===== config.mk =====
export PLATFORM = ihp-sg13g2
export DESIGN_NAME = spi_rx_collector
export DESIGN_NICKNAME = d
export VERILOG_FILES = /design/src/rtl/spi_pkg.sv /design/src/rtl/spi_rx_collector_sync_fifo.sv /design/src/rtl/spi_rx_collector.sv
export SDC_FILE = /design/constraint.sdc
export NUM_CORES = 1
export LEC_CHECK = 0
export ABC_AREA = 1
export BUFFER_PORTS_ARGS = -buffer_cell sg13g2_buf_2
export CAP_MARGIN = 20
export CORE_MARGIN = 17
export CORE_UTILIZATION = 39
export CTS_BUF_LIST = sg13g2_buf_8 sg13g2_buf_16
export CTS_CLUSTER_SIZE = 5
export DETAILED_ROUTE_END_ITERATION = 6
export PLACE_DENSITY = 0.62
export SLEW_MARGIN = 20
export SYNTH_ARGS = -nofsm -noshare
export SYNTH_HDL_FRONTEND = slang
export SYNTH_SLANG_ARGS = --single-unit

===== constraint.sdc =====
create_clock -name clk -period 3.1 [get_ports clk]
set_input_delay 0.465 -clock clk [delete_from_list [all_inputs] [get_ports clk]]
set_output_delay 0.465 -clock clk [all_outputs]
set_load 0.05 [all_outputs]

===== src/rtl/spi_pkg.sv =====
// Shared constants and state encodings for the SPI receive-side collector
// and related byte-stream helpers.
package spi_pkg;

    localparam int BYTE_W          = 8;
    localparam int ACK_TIMEOUT_DEF = 255;
    localparam int SETTLE_W        = 4;
    localparam int TIMEOUT_W       = 16;

    typedef enum logic [1:0] {
        ST_IDLE   = 2'd0,
        ST_SETTLE = 2'd1,
        ST_HOLD   = 2'd2,
        ST_ACK    = 2'd3
    } coll_state_e;

endpackage


===== src/rtl/spi_rx_collector_sync_fifo.sv =====
// Single-clock first-word fall-through FIFO; dout always shows the head entry.
module sync_fifo #(
    parameter int WIDTH = 8,
    parameter int DEPTH = 8
) (
    input  logic                     clk,
    input  logic                     rst,
    input  logic                     push,
    input  logic                     pop,
    input  logic [WIDTH-1:0]         din,
    output logic [WIDTH-1:0]         dout,
    output logic [$clog2(DEPTH):0]   level,
    output logic                     full,
    output logic                     empty
);

    localparam int PTR_W = $clog2(DEPTH);
    localparam int LVL_W = PTR_W + 1;

    logic [WIDTH-1:0] mem_q [DEPTH];
    logic [WIDTH-1:0] mem_d [DEPTH];
    logic [PTR_W-1:0] wr_ptr_q, wr_ptr_d;
    logic [PTR_W-1:0] rd_ptr_q, rd_ptr_d;
    logic [LVL_W-1:0] level_q, level_d;
    logic             do_push;
    logic             do_pop;

    assign empty   = (level_q == '0);
    assign full    = (level_q == LVL_W'(DEPTH));
    assign do_pop  = pop & ~empty;
    // A full FIFO still accepts a write when the head leaves in the same cycle.
    assign do_push = push & (~full | do_pop);

    always_comb begin
        mem_d    = mem_q;
        wr_ptr_d = wr_ptr_q;
        rd_ptr_d = rd_ptr_q;
        level_d  = level_q;
        if (do_push) begin
            mem_d[wr_ptr_q] = din;
            wr_ptr_d        = wr_ptr_q + 1'b1;
        end
        if (do_pop) begin
            rd_ptr_d = rd_ptr_q + 1'b1;
        end
        case ({do_push, do_pop})
            2'b10:   level_d = level_q + 1'b1;
            2'b01:   level_d = level_q - 1'b1;
            default: level_d = level_q;
        endcase
    end

    always_ff @(posedge clk or posedge rst) begin
        if (rst) begin
            for (int i = 0; i < DEPTH; i++) begin
                mem_q[i] <= '0;
            end
            wr_ptr_q <= '0;
            rd_ptr_q <= '0;
            level_q  <= '0;
        end else begin
            mem_q    <= mem_d;
            wr_ptr_q <= wr_ptr_d;
            rd_ptr_q <= rd_ptr_d;
            level_q  <= level_d;
        end
    end

    assign dout  = mem_q[rd_ptr_q];
    assign level = level_q;

endmodule


===== src/rtl/spi_rx_collector.sv =====
// Collects bytes from the SPI block on each ready rise, acknowledges them,
// and streams them out of a FIFO over valid/ready.
//
// state   | meaning
// IDLE    | waiting for a spi_ready rise
// SETTLE  | counting down before sampling spi_data
// HOLD    | byte latched, waiting for FIFO space
// ACK     | spi_received high until spi_ready falls or the timeout expires
module spi_rx_collector
    import spi_pkg::*;
#(
    parameter int DEPTH         = 8,
    parameter int SKIP_FIRST    = 1,
    parameter int SETTLE        = 2,
    parameter int STALL_ON_FULL = 0,
    parameter int ACK_TIMEOUT   = ACK_TIMEOUT_DEF
) (
    input  logic                    clk,
    input  logic                    rst,
    input  logic                    spi_ready,
    input  logic [7:0]              spi_data,
    output logic                    spi_received,
    output logic                    m_valid,
    output logic [7:0]              m_data,
    input  logic                    m_ready,
    output logic [$clog2(DEPTH):0]  level,
    output logic                    overflow,
    output logic                    timeout_err,
    input  logic                    clr_err
);

    coll_state_e          state_q, state_d;
    logic                 ready_q, ready_d;
    logic                 skip_q, skip_d;
    logic [SETTLE_W-1:0]  settle_cnt_q, settle_cnt_d;
    logic [TIMEOUT_W-1:0] tcnt_q, tcnt_d;
    logic [BYTE_W-1:0]    hold_data_q, hold_data_d;
    logic                 received_q, received_d;
    logic                 overflow_q, overflow_d;
    logic                 timeout_q, timeout_d;

    logic                 rise;
    logic                 pop;
    logic                 space;
    logic                 ovf_set;
    logic                 to_set;
    logic                 fifo_push;
    logic [BYTE_W-1:0]    fifo_din;
    logic                 fifo_full;
    logic                 fifo_empty;

    assign rise    = spi_ready & ~ready_q;
    assign m_valid = ~fifo_empty;
    assign pop     = m_valid & m_ready;
    assign space   = ~fifo_full | pop;

    always_comb begin
        state_d      = state_q;
        ready_d      = spi_ready;
        skip_d       = skip_q;
        settle_cnt_d = settle_cnt_q;
        tcnt_d       = tcnt_q;
        hold_data_d  = hold_data_q;
        fifo_push    = 1'b0;
        fifo_din     = spi_data;
        ovf_set      = 1'b0;
        to_set       = 1'b0;

        case (state_q)
            ST_IDLE: begin
                if (rise) begin
                    if (skip_q) begin
                        // Configuration acknowledge from the SPI block: ack it, keep nothing.
                        skip_d  = 1'b0;
                        tcnt_d  = '0;
                        state_d = ST_ACK;
                    end else begin
                        settle_cnt_d = SETTLE_W'(SETTLE);
                        state_d      = ST_SETTLE;
                    end
                end
            end
            ST_SETTLE: begin
                if (!spi_ready) begin
                    state_d = ST_IDLE;
                end else if (settle_cnt_q == '0) begin
                    if (space) begin
                        fifo_push = 1'b1;
                        tcnt_d    = '0;
                        state_d   = ST_ACK;
                    end else if (STALL_ON_FULL != 0) begin
                        hold_data_d = spi_data;
                        state_d     = ST_HOLD;
                    end else begin
                        ovf_set = 1'b1;
                        tcnt_d  = '0;
                        state_d = ST_ACK;
                    end
                end else begin
                    settle_cnt_d = settle_cnt_q - 1'b1;
                end
            end
            ST_HOLD: begin
                fifo_din = hold_data_q;
                if (space) begin
                    fifo_push = 1'b1;
                    tcnt_d    = '0;
                    state_d   = ST_ACK;
                end
            end
            ST_ACK: begin
                if (!spi_ready) begin
                    state_d = ST_IDLE;
                end else if (tcnt_q == TIMEOUT_W'(ACK_TIMEOUT - 1)) begin
                    to_set  = 1'b1;
                    state_d = ST_IDLE;
                end else begin
                    tcnt_d = tcnt_q + 1'b1;
                end
            end
            default: state_d = ST_IDLE;
        endcase

        received_d = (state_d == ST_ACK);
        overflow_d = (overflow_q & ~clr_err) | ovf_set;
        timeout_d  = (timeout_q & ~clr_err) | to_set;
    end

    always_ff @(posedge clk or posedge rst) begin
        if (rst) begin
            state_q      <= ST_IDLE;
            ready_q      <= 1'b0;
            skip_q       <= (SKIP_FIRST != 0);
            settle_cnt_q <= '0;
            tcnt_q       <= '0;
            hold_data_q  <= '0;
            received_q   <= 1'b0;
            overflow_q   <= 1'b0;
            timeout_q    <= 1'b0;
        end else begin
            state_q      <= state_d;
            ready_q      <= ready_d;
            skip_q       <= skip_d;
            settle_cnt_q <= settle_cnt_d;
            tcnt_q       <= tcnt_d;
            hold_data_q  <= hold_data_d;
            received_q   <= received_d;
            overflow_q   <= overflow_d;
            timeout_q    <= timeout_d;
        end
    end

    sync_fifo #(
        .WIDTH (BYTE_W),
        .DEPTH (DEPTH)
    ) u_fifo (
        .clk   (clk),
        .rst   (rst),
        .push  (fifo_push),
        .pop   (pop),
        .din   (fifo_din),
        .dout  (m_data),
        .level (level),
        .full  (fifo_full),
        .empty (fifo_empty)
    );

    assign spi_received = received_q;
    assign overflow     = overflow_q;
    assign timeout_err  = timeout_q;

endmodule


==> qor.log, run 1 <==
INFO  outcome        status=complete, but fails checks
INFO  outcome        failed_checks=fanout limit
INFO  floorplan      initial_core_util=39.9%
INFO  clocking       hold_buffers=0
INFO  power_and_ir_drop sw_frac_of_total=29.4%
INFO  clocking       cts_sinks=101
INFO  sta            timing.clock.skew=2.75ps
INFO  sta            worst_hold_slack_after_final_layout=271ps
INFO  placed_design  gp_routability_congestion=0.461
INFO  sta            hold_viol_final=0
INFO  floorplan      design.core.area=22,100um2
INFO  finish         layout.cells.most_common_list=sg13g2_nand2_1 (118), sg13g2_dfrbpq_1 (101), sg13g2_o21ai_1 (75), sg13g2_inv_1 (58), sg13g2_nor2_1 (48)
INFO  grt            via_count_of_the_first_global_routing_pass=3,921
INFO  detailed_routing viasPerCell=6.19
INFO  synth          synth_fp_nets=553
INFO  detailed_routing routedLengthmetal2=8160um
INFO  sta            timing.final.setup_violations=0
INFO  finish         antenna_cells_inserted=0
INFO  worst_setup_path timing.critical_path.required=2630ps
INFO  synth          ys_seq_elements=101
INFO  finish         commonest_non_fill_non_tap_cell_in_the_layout=sg13g2_nand2_1
INFO  clocking       worst_skew_pair.late_latency=300ps
INFO  detailed_routing routed_wl=15,500um
INFO  finish         final_layout_size_suffix_gt1_share=11.1%
INFO  worst_setup_path timing.critical_path.arrival=1500ps
INFO  floorplan      die_width=184um
INFO  clocking       tritoncts_clock_tree=done
INFO  grt            antenna_found_initial=0
INFO  sta            worst_rel_slew_slack=85.2%
INFO  power_and_ir_drop share_comb_of_total_power=27.2%
INFO  clocking       ctsHtreeMaxLevel=4
INFO  grt            grt_overflow_total=0
INFO  placed_design  detailed_place_hpwl=11,800um
INFO  worst_setup_path worst_path_most_repeated_cell=sg13g2_buf_1
INFO  detailed_routing wire_per_inst=24.9um
INFO  detailed_routing drcViolationCount=0
INFO  flow_run       maxCapViolCount=0
INFO  detailed_routing detailedRoute.firstIterationViolations=135
INFO  clocking       clk_pin_slew_worst_paths=30ps
INFO  synth          cell_area_after_synthesis=8810um2
INFO  power_and_ir_drop power.sequential.fraction=50.4%
INFO  floorplan      dieHeight=184um
INFO  grt            grt_first_pass_wirelength=25,100um
INFO  clocking       cts-root-buf=sg13g2_buf_8
INFO  power_and_ir_drop total_leakage_power=810nW
INFO  worst_setup_path critical_path.n_buffers_inverters=4
INFO  grt            grtUsageTotal=6.48%
INFO  sta            final.min_clock_period=1970ps
INFO  power_and_ir_drop switchingPower=0.00152W
INFO  detailed_routing detailroute.via_count=3,859
INFO  sta            maxSlewViolCount=0
INFO  synth          synth.yosys.seq_area_share=56.1%
INFO  floorplan      core.rowCount=39
INFO  sta            rsz0062_at_grt=no
INFO  worst_setup_path classification_of_the_worst_setup_path=reg -> out
INFO  worst_setup_path max_stage_delay=240ps
INFO  sta            min_period_over_period=63.5%
INFO  power_and_ir_drop pwr_density_cell=521nW/um2
INFO  worst_setup_path critical-path-slowest-cell=sg13g2_dfrbpq_1
INFO  detailed_routing route.antenna.remaining_nets=0
INFO  finish         layout.nets=627
INFO  clocking       cts_setup_buffers=0
INFO  hold_path      hold_path.class=reg -> reg
INFO  synth          syn-mean-instance-area=16.3um2
INFO  synth          post_synth_num_cell_types=31
INFO  worst_setup_path type_of_origin_of_the_critical_path=register
INFO  finish         flow.area_growth_from_synthesis=13.1%
INFO  sta            worst_pin_slew=372ps
INFO  sta            maxClockFrequency=0.508GHz
INFO  sta            number_of_max_fanout_violations_in_the_final_report=1
INFO  floorplan      tap_cells=0
INFO  power_and_ir_drop worst_voltage_drop_across_the_vdd_grid=0.00918V
INFO  worst_setup_path end_kind=output pin
INFO  worst_setup_path crit_family=buffers and inverters
INFO  clocking       cts_made_buffers=17
INFO  detailed_routing metal4_length=552um
INFO  detailed_routing drt_pre_antenna_iters=4
INFO  worst_setup_path worstPathCellList=nand2_1 -> inv_1 -> buf_1 -> buf_1 -> a22oi_1 -> a21o_1 -> o21ai_1 -> buf_2
INFO  clocking       cts.path.max_buffers=2
INFO  floorplan      die-area=34,000um2
INFO  synth          syn_inst=540
INFO  floorplan      design.portCount=29
INFO  power_and_ir_drop share_clk_of_total_power=22.5%
INFO  power_and_ir_drop intPower=0.00367W
INFO  sta            setup_tns=0ps
INFO  worst_setup_path crit_path_max_fo=8
INFO  clocking       cts.repair.resized=0
INFO  grt            grt_max_degree=17
INFO  placed_design  numPortBuffers=28
INFO  synth          synth-warning-count=1
INFO  detailed_routing dr_wl_metal3=6770um
cell families (layout without fill, tap and decap cells):
group | after synthesis | after routing | share of synthesized area (%)
DFF | 101 | 101 | 56.1
xor gates and xnor gates | 6 | 6 | 0.988
AOI/OAI and AO/OA | 131 | 131 | 14.9
muxes | 7 | 7 | 1.44
buffers and inverters | 68 | 151 | 5.83
and+or+nand+nor | 227 | 227 | 20.7
worst register-to-register path: cells and delay by family (launching register included):
family                 cells  stage delay (ps)
flip-flops                 1              200
AO/OA/AOI/OAI              1              120
buffers and inverters      3              350
AND/OR/NAND/NOR            7              830
registers in the layout (all words and copies together), names as in the netlist:
signal,flops
tcnt_q,16
overflow,1
u_fifo.wr_ptr_q,3
state_q,2
ready_q,1
skip_q,1
u_fifo.mem_q,64
u_fifo.rd_ptr_q,3
timeout_err,1
settle_cnt_q,4
spi_received,1
u_fifo.level,4
power by group through the flow:
stage                     combinational, W  clock [W]  sequential, W
after floorplan                    0.00102          0        0.00262
after global placement             0.00138          0        0.00262
after detailed placement           0.00141          0        0.00263
after CTS                          0.00142    0.00119        0.00262
after global routing               0.00158    0.00124        0.00266
final                              0.00141    0.00117        0.00262
area by class of cell:
class	count	area (um2)
fill	1312	12100
sequential	101	4950
multi-input combinational	371	3350
clock buffer	17	749
timing repair buffer	73	581
inverter	50	281
clock inverter	11	59.9
per-stage QoR:
step | instances | util (%) | instance area (um2) | setup WS (ps) | total power [W]
after floorplan | 540 | - | 8810 | 689 | 0.00364
after CTS | 623 | 45.2 | 9970 | 1100 | 0.00522
after global placement | 595 | 41.5 | 9160 | 1360 | 0.00401
after global routing | 623 | 45.2 | 9970 | 952 | 0.00547
final | 623 | 45.2 | 9970 | 1130 | 0.00519
after detailed placement | 595 | 41.5 | 9160 | 1290 | 0.00404
routing by layer:
layer | global-route usage (%) | share of wire, %
Metal5 | 0 | 0
Metal4 | 0.515 | 3.6
Metal3 | 10.3 | 44
Metal2 | 15.8 | 53
final timing paths:
check,start,end,slack (ps),depth (start not counted)
worst max-delay path,u_fifo.rd_ptr_q[0]$_DFFE_PP0P_,m_data[7],1130,8
worst min-delay path,settle_cnt_q[3]$_DFFE_PP0P_,settle_cnt_q[3]$_DFFE_PP0P_,270,2
worst max register to register,settle_cnt_q[0]$_DFFE_PP0P_,u_fifo.mem_q[15]$_DFFE_PP0P_,1460,11
worst min register to register,settle_cnt_q[3]$_DFFE_PP0P_,settle_cnt_q[3]$_DFFE_PP0P_,270,2
max in group asynchronous,rst,overflow$_DFF_PP0_,1810,5
min in group asynchronous,rst,u_fifo.mem_q[58]$_DFFE_PP0P_,510,2
Yosys cell counts (all sizes together):
cell,instances,area [um2]
mux2,7,127
a22oi,8,86.8
nand3,9,81.6
xnor2,5,72.6
nand2b,6,54.4
nor4,1,21.8
inv,50,281
nor2b,3,30.8
buf,18,232
a21o,7,88.9
xor2,1,14.5
o21ai,75,680
and3,1,12.7
nor2,54,414
dfrbpq,101,4950
nand2,126,943
a21oi,28,270
nor3,20,196
and2,4,36.3
a221oi,13,189
nand4,3,32.7
Note: power is estimated with default switching activity, not from simulation.
==> run 2, diff against run 1 <==
- clock period: 3.1 -> 2 ns (I/O delays scaled with it)
==> run 2 against run 1 <==
Compared with the run above:
- the run still ends with fanout limit unresolved
- wire length up 2.9%
- flip-flop and latch count did not move
- via count is 3.1% higher
- clock skew up 6.7 ps
- setup slack worse by 950 ps
- total power increased by 55%
- register-to-register slack worse by 920 ps
==> qor.log, run 2 (same netlist as run 1, synthesis figures left out) <==
INFO  sta            min_period_over_period=90.9%
INFO  finish         antenna_cells_inserted=0 [unchanged]
INFO  finish         reg.largest.list=u_fifo.mem_q x64, tcnt_q x16 [unchanged]
INFO  power_and_ir_drop worst_voltage_drop_across_the_vdd_grid=0.00601V [was 0.00918 V]
INFO  clocking       tritoncts_clock_tree=done [unchanged]
INFO  hold_path      hold_path.class=in -> reg [was reg -> reg]
INFO  finish         layout.nets=628 [was 627]
INFO  sta            timing.clock.skew=9.45ps [was 2.75 ps]
INFO  grt            grtUsageTotal=6.55% [was 6.48%]
INFO  placed_design  numPortBuffers=28 [unchanged]
INFO  finish         largest_register_ff_count=64 [unchanged]
INFO  clocking       cts_setup_buffers=0 [unchanged]
INFO  clocking       cts.path.max_buffers=2 [unchanged]
INFO  sta            hold_viol_final=0 [unchanged]
INFO  detailed_routing drcViolationCount=0 [unchanged]
INFO  clocking       cts-root-buf=sg13g2_buf_8 [unchanged]
INFO  grt            grt_overflow_total=0 [unchanged]
INFO  sta            timing.final.setup_violations=0 [unchanged]
INFO  worst_setup_path critical_path.n_buffers_inverters=3 [was 4]
INFO  placed_design  gp_routability_congestion=0.464 [was 0.461]
INFO  floorplan      design.core.area=22,100um2 [unchanged]
INFO  worst_setup_path timing.critical_path.required=1700ps [was 2630 ps]
INFO  clocking       cts_sinks=101 [unchanged]
INFO  detailed_routing wire_per_inst=25.5um [was 24.9 um]
INFO  sta            worst_pin_slew=377ps [was 372 ps]
INFO  grt            grt_max_degree=17 [unchanged]
INFO  detailed_routing drt_pre_antenna_iters=4 [unchanged]
INFO  grt            grtUsagemetal2=16.9% [was 15.8%]
INFO  sta            worst_rel_slew_slack=85.0% [was 85.2%]
INFO  detailed_routing detailroute.via_count=3,980 [was 3,859]
INFO  finish         utilization=45.2% [about the same]
INFO  grt            antenna_found_initial=0 [unchanged]
INFO  grt            grt.metal4_usage=0.211% [was 0.515%]
INFO  sta            rsz0062_at_grt=no [unchanged]
INFO  floorplan      core.rowCount=39 [unchanged]
INFO  finish         commonest_non_fill_non_tap_cell_in_the_layout=sg13g2_nand2_1 [unchanged]
INFO  floorplan      tap_cells=0 [unchanged]
INFO  detailed_routing detailedRoute.firstIterationViolations=204 [was 135]
INFO  placed_design  detailed_place_hpwl=12,100um [was 11,800 um]
INFO  clocking       worst_skew_pair.late_latency=300ps [about the same]
INFO  sta            setup_tns=0ps [unchanged]
INFO  floorplan      dieHeight=184um [unchanged]
INFO  power_and_ir_drop total_leakage_power=813nW [was 810 nW]
INFO  floorplan      die-area=34,000um2 [unchanged]
INFO  grt            grt_first_pass_wirelength=25,500um [was 25,100 um]
INFO  grt            globalRoute.busiestLayer=Metal2 [unchanged]
INFO  grt            via_count_of_the_first_global_routing_pass=3,996 [was 3,921]
INFO  finish         final_layout_size_suffix_gt1_share=12.0% [was 11.1%]
INFO  power_and_ir_drop pwr_density_cell=808nW/um2 [was 521 nW/um2]
INFO  worst_setup_path worstPathCellList=inv_1 -> buf_1 -> o21ai_1 -> a21oi_1 -> a221oi_1 -> a22oi_1 -> buf_2 [was nand2_1 -> inv_1 -> buf_1 -> buf_1 -> a22oi_1 -> a21o_1 -> o21ai_1 -> buf_2]
INFO  worst_setup_path end_kind=output pin [unchanged]
INFO  outcome        failed_checks=fanout limit [unchanged]
INFO  grt            groute.layer.metal3.usage=9.89% [was 10.3%]
INFO  flow_run       maxCapViolCount=0 [unchanged]
INFO  worst_setup_path crit_path_max_fo=8 [unchanged]
INFO  clocking       hold_buffers=0 [unchanged]
INFO  finish         largest_reg_by_ff_count=u_fifo.mem_q [unchanged]
INFO  floorplan      initial_core_util=39.9% [unchanged]
INFO  floorplan      die_width=184um [unchanged]
INFO  clocking       cts.repair.resized=0 [unchanged]
INFO  sta            maxClockFrequency=0.550GHz
INFO  finish         flow.area_growth_from_synthesis=13.3% [was 13.1%]
INFO  worst_setup_path classification_of_the_worst_setup_path=reg -> out [unchanged]
INFO  worst_setup_path max_stage_delay=240ps [about the same]
INFO  worst_setup_path critical-path-slowest-cell=sg13g2_buf_1 [was sg13g2_dfrbpq_1]
INFO  finish         finish.cell_count_without_fillers=624 [was 623]
INFO  sta            maxSlewViolCount=0 [unchanged]
INFO  detailed_routing route.antenna.remaining_nets=0 [unchanged]
INFO  clocking       ctsHtreeMaxLevel=4 [unchanged]
INFO  worst_setup_path type_of_origin_of_the_critical_path=register [unchanged]
INFO  placed_design  dpl_cells=596 [was 595]
INFO  floorplan      design.portCount=29 [unchanged]
INFO  sta            final.min_clock_period=1820ps
INFO  worst_setup_path timing.critical_path.arrival=1520ps [was 1500 ps]
INFO  outcome        status=complete, but fails checks [unchanged]
INFO  finish         layout.cells.most_common_list=sg13g2_nand2_1 (118), sg13g2_dfrbpq_1 (101), sg13g2_o21ai_1 (75), sg13g2_inv_1 (57), sg13g2_nor2_1 (48) [was sg13g2_nand2_1 (118), sg13g2_dfrbpq_1 (101), sg13g2_o21ai_1 (75), sg13g2_inv_1 (58), sg13g2_nor2_1 (48)]
INFO  clocking       cts_made_buffers=17 [unchanged]
INFO  finish         nFillCells=1,303 [was 1,312]
INFO  detailed_routing viasPerCell=6.38 [was 6.19]
INFO  clocking       clk_pin_slew_worst_paths=30ps [about the same]
INFO  detailed_routing routed_wl=15,900um [was 15,500 um]
INFO  worst_setup_path crit_family=buffers and inverters [unchanged]
INFO  sta            number_of_max_fanout_violations_in_the_final_report=1 [unchanged]
-- run 2: where the power goes --
group / switching [W] / total (W) / internal (W)
combinational: 0.00148 / 0.00220 / 0.000718
clock: 0.000601 / 0.00182 / 0.00121
sequential: 0.000305 / 0.00406 / 0.00375
-- run 2: worst register-to-register path, stage delays in order, from the launching register on --
cell             delay (ps)
sg13g2_dfrbpq_1         210
sg13g2_inv_1             50
sg13g2_nor2_2            80
sg13g2_nand2_1          120
sg13g2_nor2_2           100
sg13g2_nor2b_2           60
sg13g2_nor2_2           100
sg13g2_nand2_2          130
sg13g2_nor2_2           120
sg13g2_buf_1            200
sg13g2_nor2_1            90
sg13g2_a21oi_1           80
-- run 2: worst paths after layout --
| path | startpoint | to | slack, ps | cells after the start |
|---|---|---|---|---|
| setup / recovery | u_fifo.rd_ptr_q[1]$_DFFE_PP0P_ | m_data[1] | 180 | 7 |
| hold / removal | spi_ready | ready_q$_DFF_PP0_ | 140 | 1 |
| setup reg to reg | state_q[0]$_DFF_PP0_ | u_fifo.mem_q[7]$_DFFE_PP0P_ | 540 | 11 |
| hold reg to reg | settle_cnt_q[3]$_DFFE_PP0P_ | settle_cnt_q[3]$_DFFE_PP0P_ | 270 | 2 |
| max in group asynchronous | rst | u_fifo.mem_q[13]$_DFFE_PP0P_ | 1140 | 5 |
| min in group asynchronous | rst | u_fifo.mem_q[23]$_DFFE_PP0P_ | 270 | 2 |
-- run 2: per-layer routing --
layer	wire length (um)	vias to the layer above
Metal2	8980	1863
Metal5	5	-
Metal1	-	2037
Metal3	6560	78
Metal4	391	2
-- run 2: layout make-up --
cell class                      count  area, um2  area share [%]
Multi-Input combinational cell    371       3350            33.6
Clock inverter                     11       59.9           0.599
Clock buffer                       17        749            7.50
Timing Repair Buffer               74        597            5.98
Sequential cell                   101       4950            49.5
Inverter                           50        283            2.83
-- run 2: through the flow --
stage | total power [W] | hold slack, ps | area (um2) | setup slack (ps)
after global routing | 0.00849 | 122 | 9990 | 39.0
after CTS | 0.00810 | 127 | 9990 | 160
final | 0.00807 | 136 | 9990 | 182
after global placement | 0.00621 | 260 | 9180 | 498
after floorplan | 0.00564 | 249 | 8820 | 565
after detailed placement | 0.00626 | 265 | 9180 | 449
==> run 3, diff against run 2 <==
- ABC_AREA: 1 -> default
==> run 3 against run 2 <==
Compared with the run above:
- the flow still finishes with violations (fanout limit)
- wire length fell by 7.5%
- flip-flop and latch count did not move
- maximum frequency rose by 9.9%
- die area rose by 3.6%
- non-clock buffer count fell by 1
- cell area rose by 2.2%
- sequential share of layout area fell by 1.0 points
- clock-buffer cell count did not move
- register-to-register slack got worse by 140 ps
- worst hold slack improved by 69 ps
- cell count fell by 21%
- clock skew fell by 5.1 ps
- largest power group unchanged
==> qor.log, run 3 <==
INFO  power_and_ir_drop intPower=0.00615W [was 0.00569 W]
INFO  clocking       cts_sinks=101 [unchanged]
INFO  sta            timing.final.setup_violations=0 [unchanged]
INFO  sta            rsz0062_at_grt=no [unchanged]
INFO  grt            via_count_of_the_first_global_routing_pass=3,504 [was 3,996]
INFO  worst_setup_path critical-path-slowest-cell=sg13g2_dfrbpq_1 [was sg13g2_buf_1]
INFO  synth          synth_comb_area_leader=multiplexers [was simple AND/OR/NAND/NOR gates]
INFO  clocking       tritoncts_clock_tree=done [unchanged]
INFO  synth          syn_inst=442 [was 540]
INFO  clocking       cts_setup_buffers=0 [unchanged]
INFO  floorplan      design.core.area=23,200um2 [was 22,100 um2]
INFO  power_and_ir_drop sw_frac_of_total=25.5% [was 29.5%]
INFO  sta            min_period_over_period=82.7% [was 90.9%]
INFO  floorplan      initial_core_util=39.8% [was 39.9%]
INFO  synth          synth_compound_gate_area_share=6.19% [was 14.9%]
INFO  detailed_routing detailroute.via_count=3,324 [was 3,980]
INFO  sta            hold_viol_final=0 [unchanged]
INFO  worst_setup_path max_stage_delay=300ps [was 240 ps]
INFO  grt            antenna_found_initial=0 [unchanged]
INFO  synth          post-synth-top-area-cell=sg13g2_dfrbpq_1 [unchanged]
INFO  detailed_routing route.antenna.remaining_nets=0 [unchanged]
INFO  synth          synth_xor_xnor_area_share=1.26% [was 0.988%]
INFO  clocking       cts_made_buffers=17 [unchanged]
INFO  power_and_ir_drop worst_voltage_drop_across_the_vdd_grid=0.00473V [was 0.00601 V]
INFO  placed_design  gp_routability_congestion=0.462 [was 0.464]
INFO  detailed_routing drcViolationCount=0 [unchanged]
INFO  grt            grt_overflow_total=0 [unchanged]
INFO  synth          synth_flop_cell=sg13g2_dfrbpq_1 [unchanged]
INFO  grt            grt_max_degree=17 [unchanged]
INFO  finish         largest_register_ff_count=64 [unchanged]
INFO  worst_setup_path end_kind=output pin [unchanged]
INFO  worst_setup_path worst-r2r-setup-slack=400ps [was 540 ps]
INFO  sta            final.min_clock_period=1650ps [was 1820 ps]
INFO  placed_design  numPortBuffers=28 [unchanged]
INFO  sta            maxSlewViolCount=0 [unchanged]
INFO  power_and_ir_drop share_clk_of_total_power=22.0% [was 22.5%]
INFO  power_and_ir_drop total_leakage_power=879nW [was 813 nW]
INFO  sta            timing.clock.skew=4.31ps [was 9.45 ps]
INFO  sta            worst_hold_slack_after_final_layout=206ps [was 136 ps]
INFO  finish         largest_reg_by_ff_count=u_fifo.mem_q [unchanged]
INFO  synth          cell_area_after_synthesis=9210um2 [was 8810 um2]
INFO  worst_setup_path worstPathCellList=buf_4 -> buf_1 -> mux4_1 -> mux2_1 -> buf_2 [was inv_1 -> buf_1 -> o21ai_1 -> a21oi_1 -> a221oi_1 -> a22oi_1 -> buf_2]
INFO  finish         layout.cells.most_common_list=sg13g2_dfrbpq_1 (101), sg13g2_mux2_1 (75), sg13g2_buf_1 (43), sg13g2_o21ai_1 (31), sg13g2_buf_2 (28) [was sg13g2_nand2_1 (118), sg13g2_dfrbpq_1 (101), sg13g2_o21ai_1 (75), sg13g2_inv_1 (57), sg13g2_nor2_1 (48)]
INFO  synth          synth_simple_gate_area_share=12.3% [was 20.7%]
INFO  hold_path      hold_path_startpoint=clr_err [was spi_ready]
INFO  sta            maxClockFrequency=0.604GHz [was 0.550 GHz]
INFO  finish         layout.nets=500 [was 628]
INFO  worst_setup_path critical_path.n_buffers_inverters=3 [unchanged]
INFO  worst_setup_path timing.critical_path.arrival=1350ps [was 1520 ps]
INFO  placed_design  detailed_place_hpwl=10,600um [was 12,100 um]
INFO  floorplan      tap_cells=0 [unchanged]
INFO  grt            globalRoute.busiestLayer=Metal2 [unchanged]
INFO  worst_setup_path type_of_origin_of_the_critical_path=register [unchanged]
INFO  detailed_routing detailedRoute.firstIterationViolations=161 [was 204]
INFO  sta            worst_setup_slack_after_layout=345ps [was 182 ps]
INFO  power_and_ir_drop share_comb_of_total_power=28.5% [was 27.2%]
INFO  outcome        status=complete, but fails checks [unchanged]
INFO  finish         antenna_cells_inserted=0 [unchanged]
INFO  hold_path      hold_path_end=timeout_err$_DFF_PP0_ [was ready_q$_DFF_PP0_]
INFO  detailed_routing drt_pre_antenna_iters=4 [unchanged]
INFO  finish         commonest_non_fill_non_tap_cell_in_the_layout=sg13g2_dfrbpq_1 [was sg13g2_nand2_1]
INFO  worst_setup_path reg2reg_capture_point=u_fifo.mem_q[7]$_DFFE_PP0P_ [unchanged]
INFO  worst_setup_path classification_of_the_worst_setup_path=reg -> out [unchanged]
INFO  synth          yosys.area.top_type_share=53.7% [was 56.1%]
INFO  clocking       ctsHtreeMaxLevel=4 [unchanged]
INFO  floorplan      design.portCount=29 [unchanged]
INFO  synth          post_synth_num_cell_types=30 [was 31]
INFO  floorplan      core.rowCount=40 [was 39]
INFO  clocking       cts-root-buf=sg13g2_buf_8 [unchanged]
INFO  hold_path      hold_path.class=in -> reg [unchanged]
INFO  sta            setup_tns=0ps [unchanged]
INFO  finish         reg.largest.list=u_fifo.mem_q x64, tcnt_q x16 [unchanged]
INFO  clocking       hold_buffers=0 [unchanged]
INFO  synth          synth_fp_nets=455 [was 553]
INFO  grt            grtUsagemetal2=15.0% [was 16.9%]
INFO  synth          post_synth_most_frequent_cells=sg13g2_dfrbpq_1 (101), sg13g2_mux2_1 (75), sg13g2_o21ai_1 (31), sg13g2_buf_1 (30), sg13g2_nand2_1 (26) [was sg13g2_nand2_1 (118), sg13g2_dfrbpq_1 (101), sg13g2_o21ai_1 (75), sg13g2_nor2_1 (48), sg13g2_inv_1 (47)]
INFO  detailed_routing viasPerCell=6.70 [was 6.38]
INFO  synth          synth-warning-count=1 [unchanged]
INFO  sta            worst_rel_slew_slack=83.3% [was 85.0%]
INFO  worst_setup_path crit_family=buffers and inverters [unchanged]
INFO  detailed_routing routed_wl=14,700um [was 15,900 um]
INFO  synth          yosysMostFrequentCell=sg13g2_dfrbpq_1 [was sg13g2_nand2_1]
INFO  grt            grtUsageTotal=5.85% [was 6.55%]
INFO  synth          ys_seq_elements=101 [unchanged]
INFO  floorplan      die_width=188um [was 184 um]
INFO  worst_setup_path r2r_cells=6 [was 11]
INFO  placed_design  placement.setup.worst_slack=362ps [was 449 ps]
INFO  finish         flow.area_growth_from_synthesis=10.8% [was 13.3%]
INFO  finish         final_layout_size_suffix_gt1_share=9.88% [was 12.0%]
INFO  detailed_routing wire_per_inst=29.7um [was 25.5 um]
INFO  synth          synth.area.mux_share=21.4% [was 1.44%]
INFO  floorplan      die-area=35,200um2 [was 34,000 um2]
INFO  power_and_ir_drop pwr_density_cell=810nW/um2 [was 808 nW/um2]
INFO  grt            groute.layer.metal3.usage=9.08% [was 9.89%]
INFO  synth          synthTopCellsByArea=sg13g2_dfrbpq_1 (54%), sg13g2_mux2_1 (15%), sg13g2_mux4_1 (6.6%) [was sg13g2_dfrbpq_1 (56%), sg13g2_nand2_1 (9.7%), sg13g2_o21ai_1 (7.7%)]
INFO  worst_setup_path worst_r2r_startpoint=settle_cnt_q[0]$_DFFE_PP0P_ [was state_q[0]$_DFF_PP0_]
INFO  grt            grt_first_pass_wirelength=23,900um [was 25,500 um]
INFO  flow_run       maxCapViolCount=0 [unchanged]
INFO  power_and_ir_drop switchingPower=0.00211W [was 0.00238 W]
INFO  finish         nFillCells=1,321 [was 1,303]
INFO  clocking       worst_skew_pair.late_latency=300ps [about the same]
INFO  grt            grt.metal4_usage=0% [was 0.211%]
INFO  clocking       cts.path.max_buffers=2 [unchanged]
INFO  sta            worst_pin_slew=419ps [was 377 ps]
INFO  worst_setup_path timing.critical_path.required=1700ps [about the same]
INFO  floorplan      dieHeight=188um [was 184 um]
INFO  worst_setup_path crit_path_max_fo=8 [unchanged]
INFO  synth          synth.yosys.seq_area_share=53.7% [was 56.1%]
INFO  synth          syn-mean-instance-area=20.8um2 [was 16.3 um2]
INFO  sta            number_of_max_fanout_violations_in_the_final_report=1 [unchanged]
INFO  outcome        failed_checks=fanout limit [unchanged]
INFO  clocking       cts.repair.resized=0 [unchanged]
INFO  hold_path      worstHoldPathCells=3 [was 1]
INFO  power_and_ir_drop power.sequential.fraction=49.4% [was 50.3%]
INFO  clocking       clk_pin_slew_worst_paths=30ps [about the same]
## run 3: cell count changes after synthesis, sizes merged, moves of 13 or more
cell and delta:
nor2 -35, buf +29, nand2 -100, nor3 -17, a221oi -13, o21ai -44, mux4 +16, mux2 +68
inv -39
## run 3: cells by family after synthesis
kind of cell | after synthesis
and+or+nand+nor | 123
AOI/OAI and AO/OA | 61
muxes | 91
xor gates and xnor gates | 8
DFF | 101
buffers and inverters | 58
## run 3: final cells by class
class,instances,area (um2),share of cell area (%)
Inverter,11,61.7,0.604
Clock buffer,17,749,7.34
Multi-Input combinational cell,283,3790,37.2
Clock inverter,11,59.9,0.587
Timing Repair Buffer,73,595,5.83
Sequential cell,101,4950,48.5
## run 3: worst reg2reg max path, stage by stage (launching register included)
cell and delay, ps:
sg13g2_dfrbpq_1 230, sg13g2_or4_1 260, sg13g2_o21ai_1 220, sg13g2_and2_1 210
sg13g2_nand4_1 130, sg13g2_buf_1 250, sg13g2_mux2_1 190
## run 3: power groups by stage
| stage | clock, W | sequential [W] | combinational (W) |
|---|---|---|---|
| after global routing | 0.00193 | 0.00416 | 0.00255 |
| after global placement | 0 | 0.00410 | 0.00234 |
| after CTS | 0.00184 | 0.00409 | 0.00239 |
| final | 0.00182 | 0.00408 | 0.00236 |
| after floorplan | 0 | 0.00398 | 0.00199 |
| after detailed placement | 0 | 0.00412 | 0.00237 |
## run 3: how the worst max path moves through the flow
stage	startpoint	depth (start not counted)	endpoint
2_1_floorplan	u_fifo.rd_ptr_q[0]$_DFFE_PP0P_	4	m_data[0]
3_3_place_gp	spi_ready	7	u_fifo.mem_q[7]$_DFFE_PP0P_
3_5_place_dp	spi_ready	7	u_fifo.mem_q[0]$_DFFE_PP0P_
4_1_cts	u_fifo.rd_ptr_q[0]$_DFFE_PP0P_	5	m_data[3]
5_1_grt	u_fifo.rd_ptr_q[0]$_DFFE_PP0P_	4	m_data[2]
6_report	u_fifo.rd_ptr_q[0]$_DFFE_PP0P_	5	m_data[5]
## run 3: through the flow
stage | std cells | instance area, um2 | power, W | util (%)
after CTS | 496 | 10200 | 0.00832 | 44.1
final | 496 | 10200 | 0.00826 | 44.1
after floorplan | 442 | 9210 | 0.00597 | -
after global placement | 468 | 9400 | 0.00643 | 40.6
after global routing | 496 | 10200 | 0.00864 | 44.1
after detailed placement | 468 | 9400 | 0.00649 | 40.6
## run 3: layer usage
layer	routed length, um	share of wire [%]
Metal2	8190	56
Metal3	6410	43
Metal4	144	0.98
Metal5	0	0
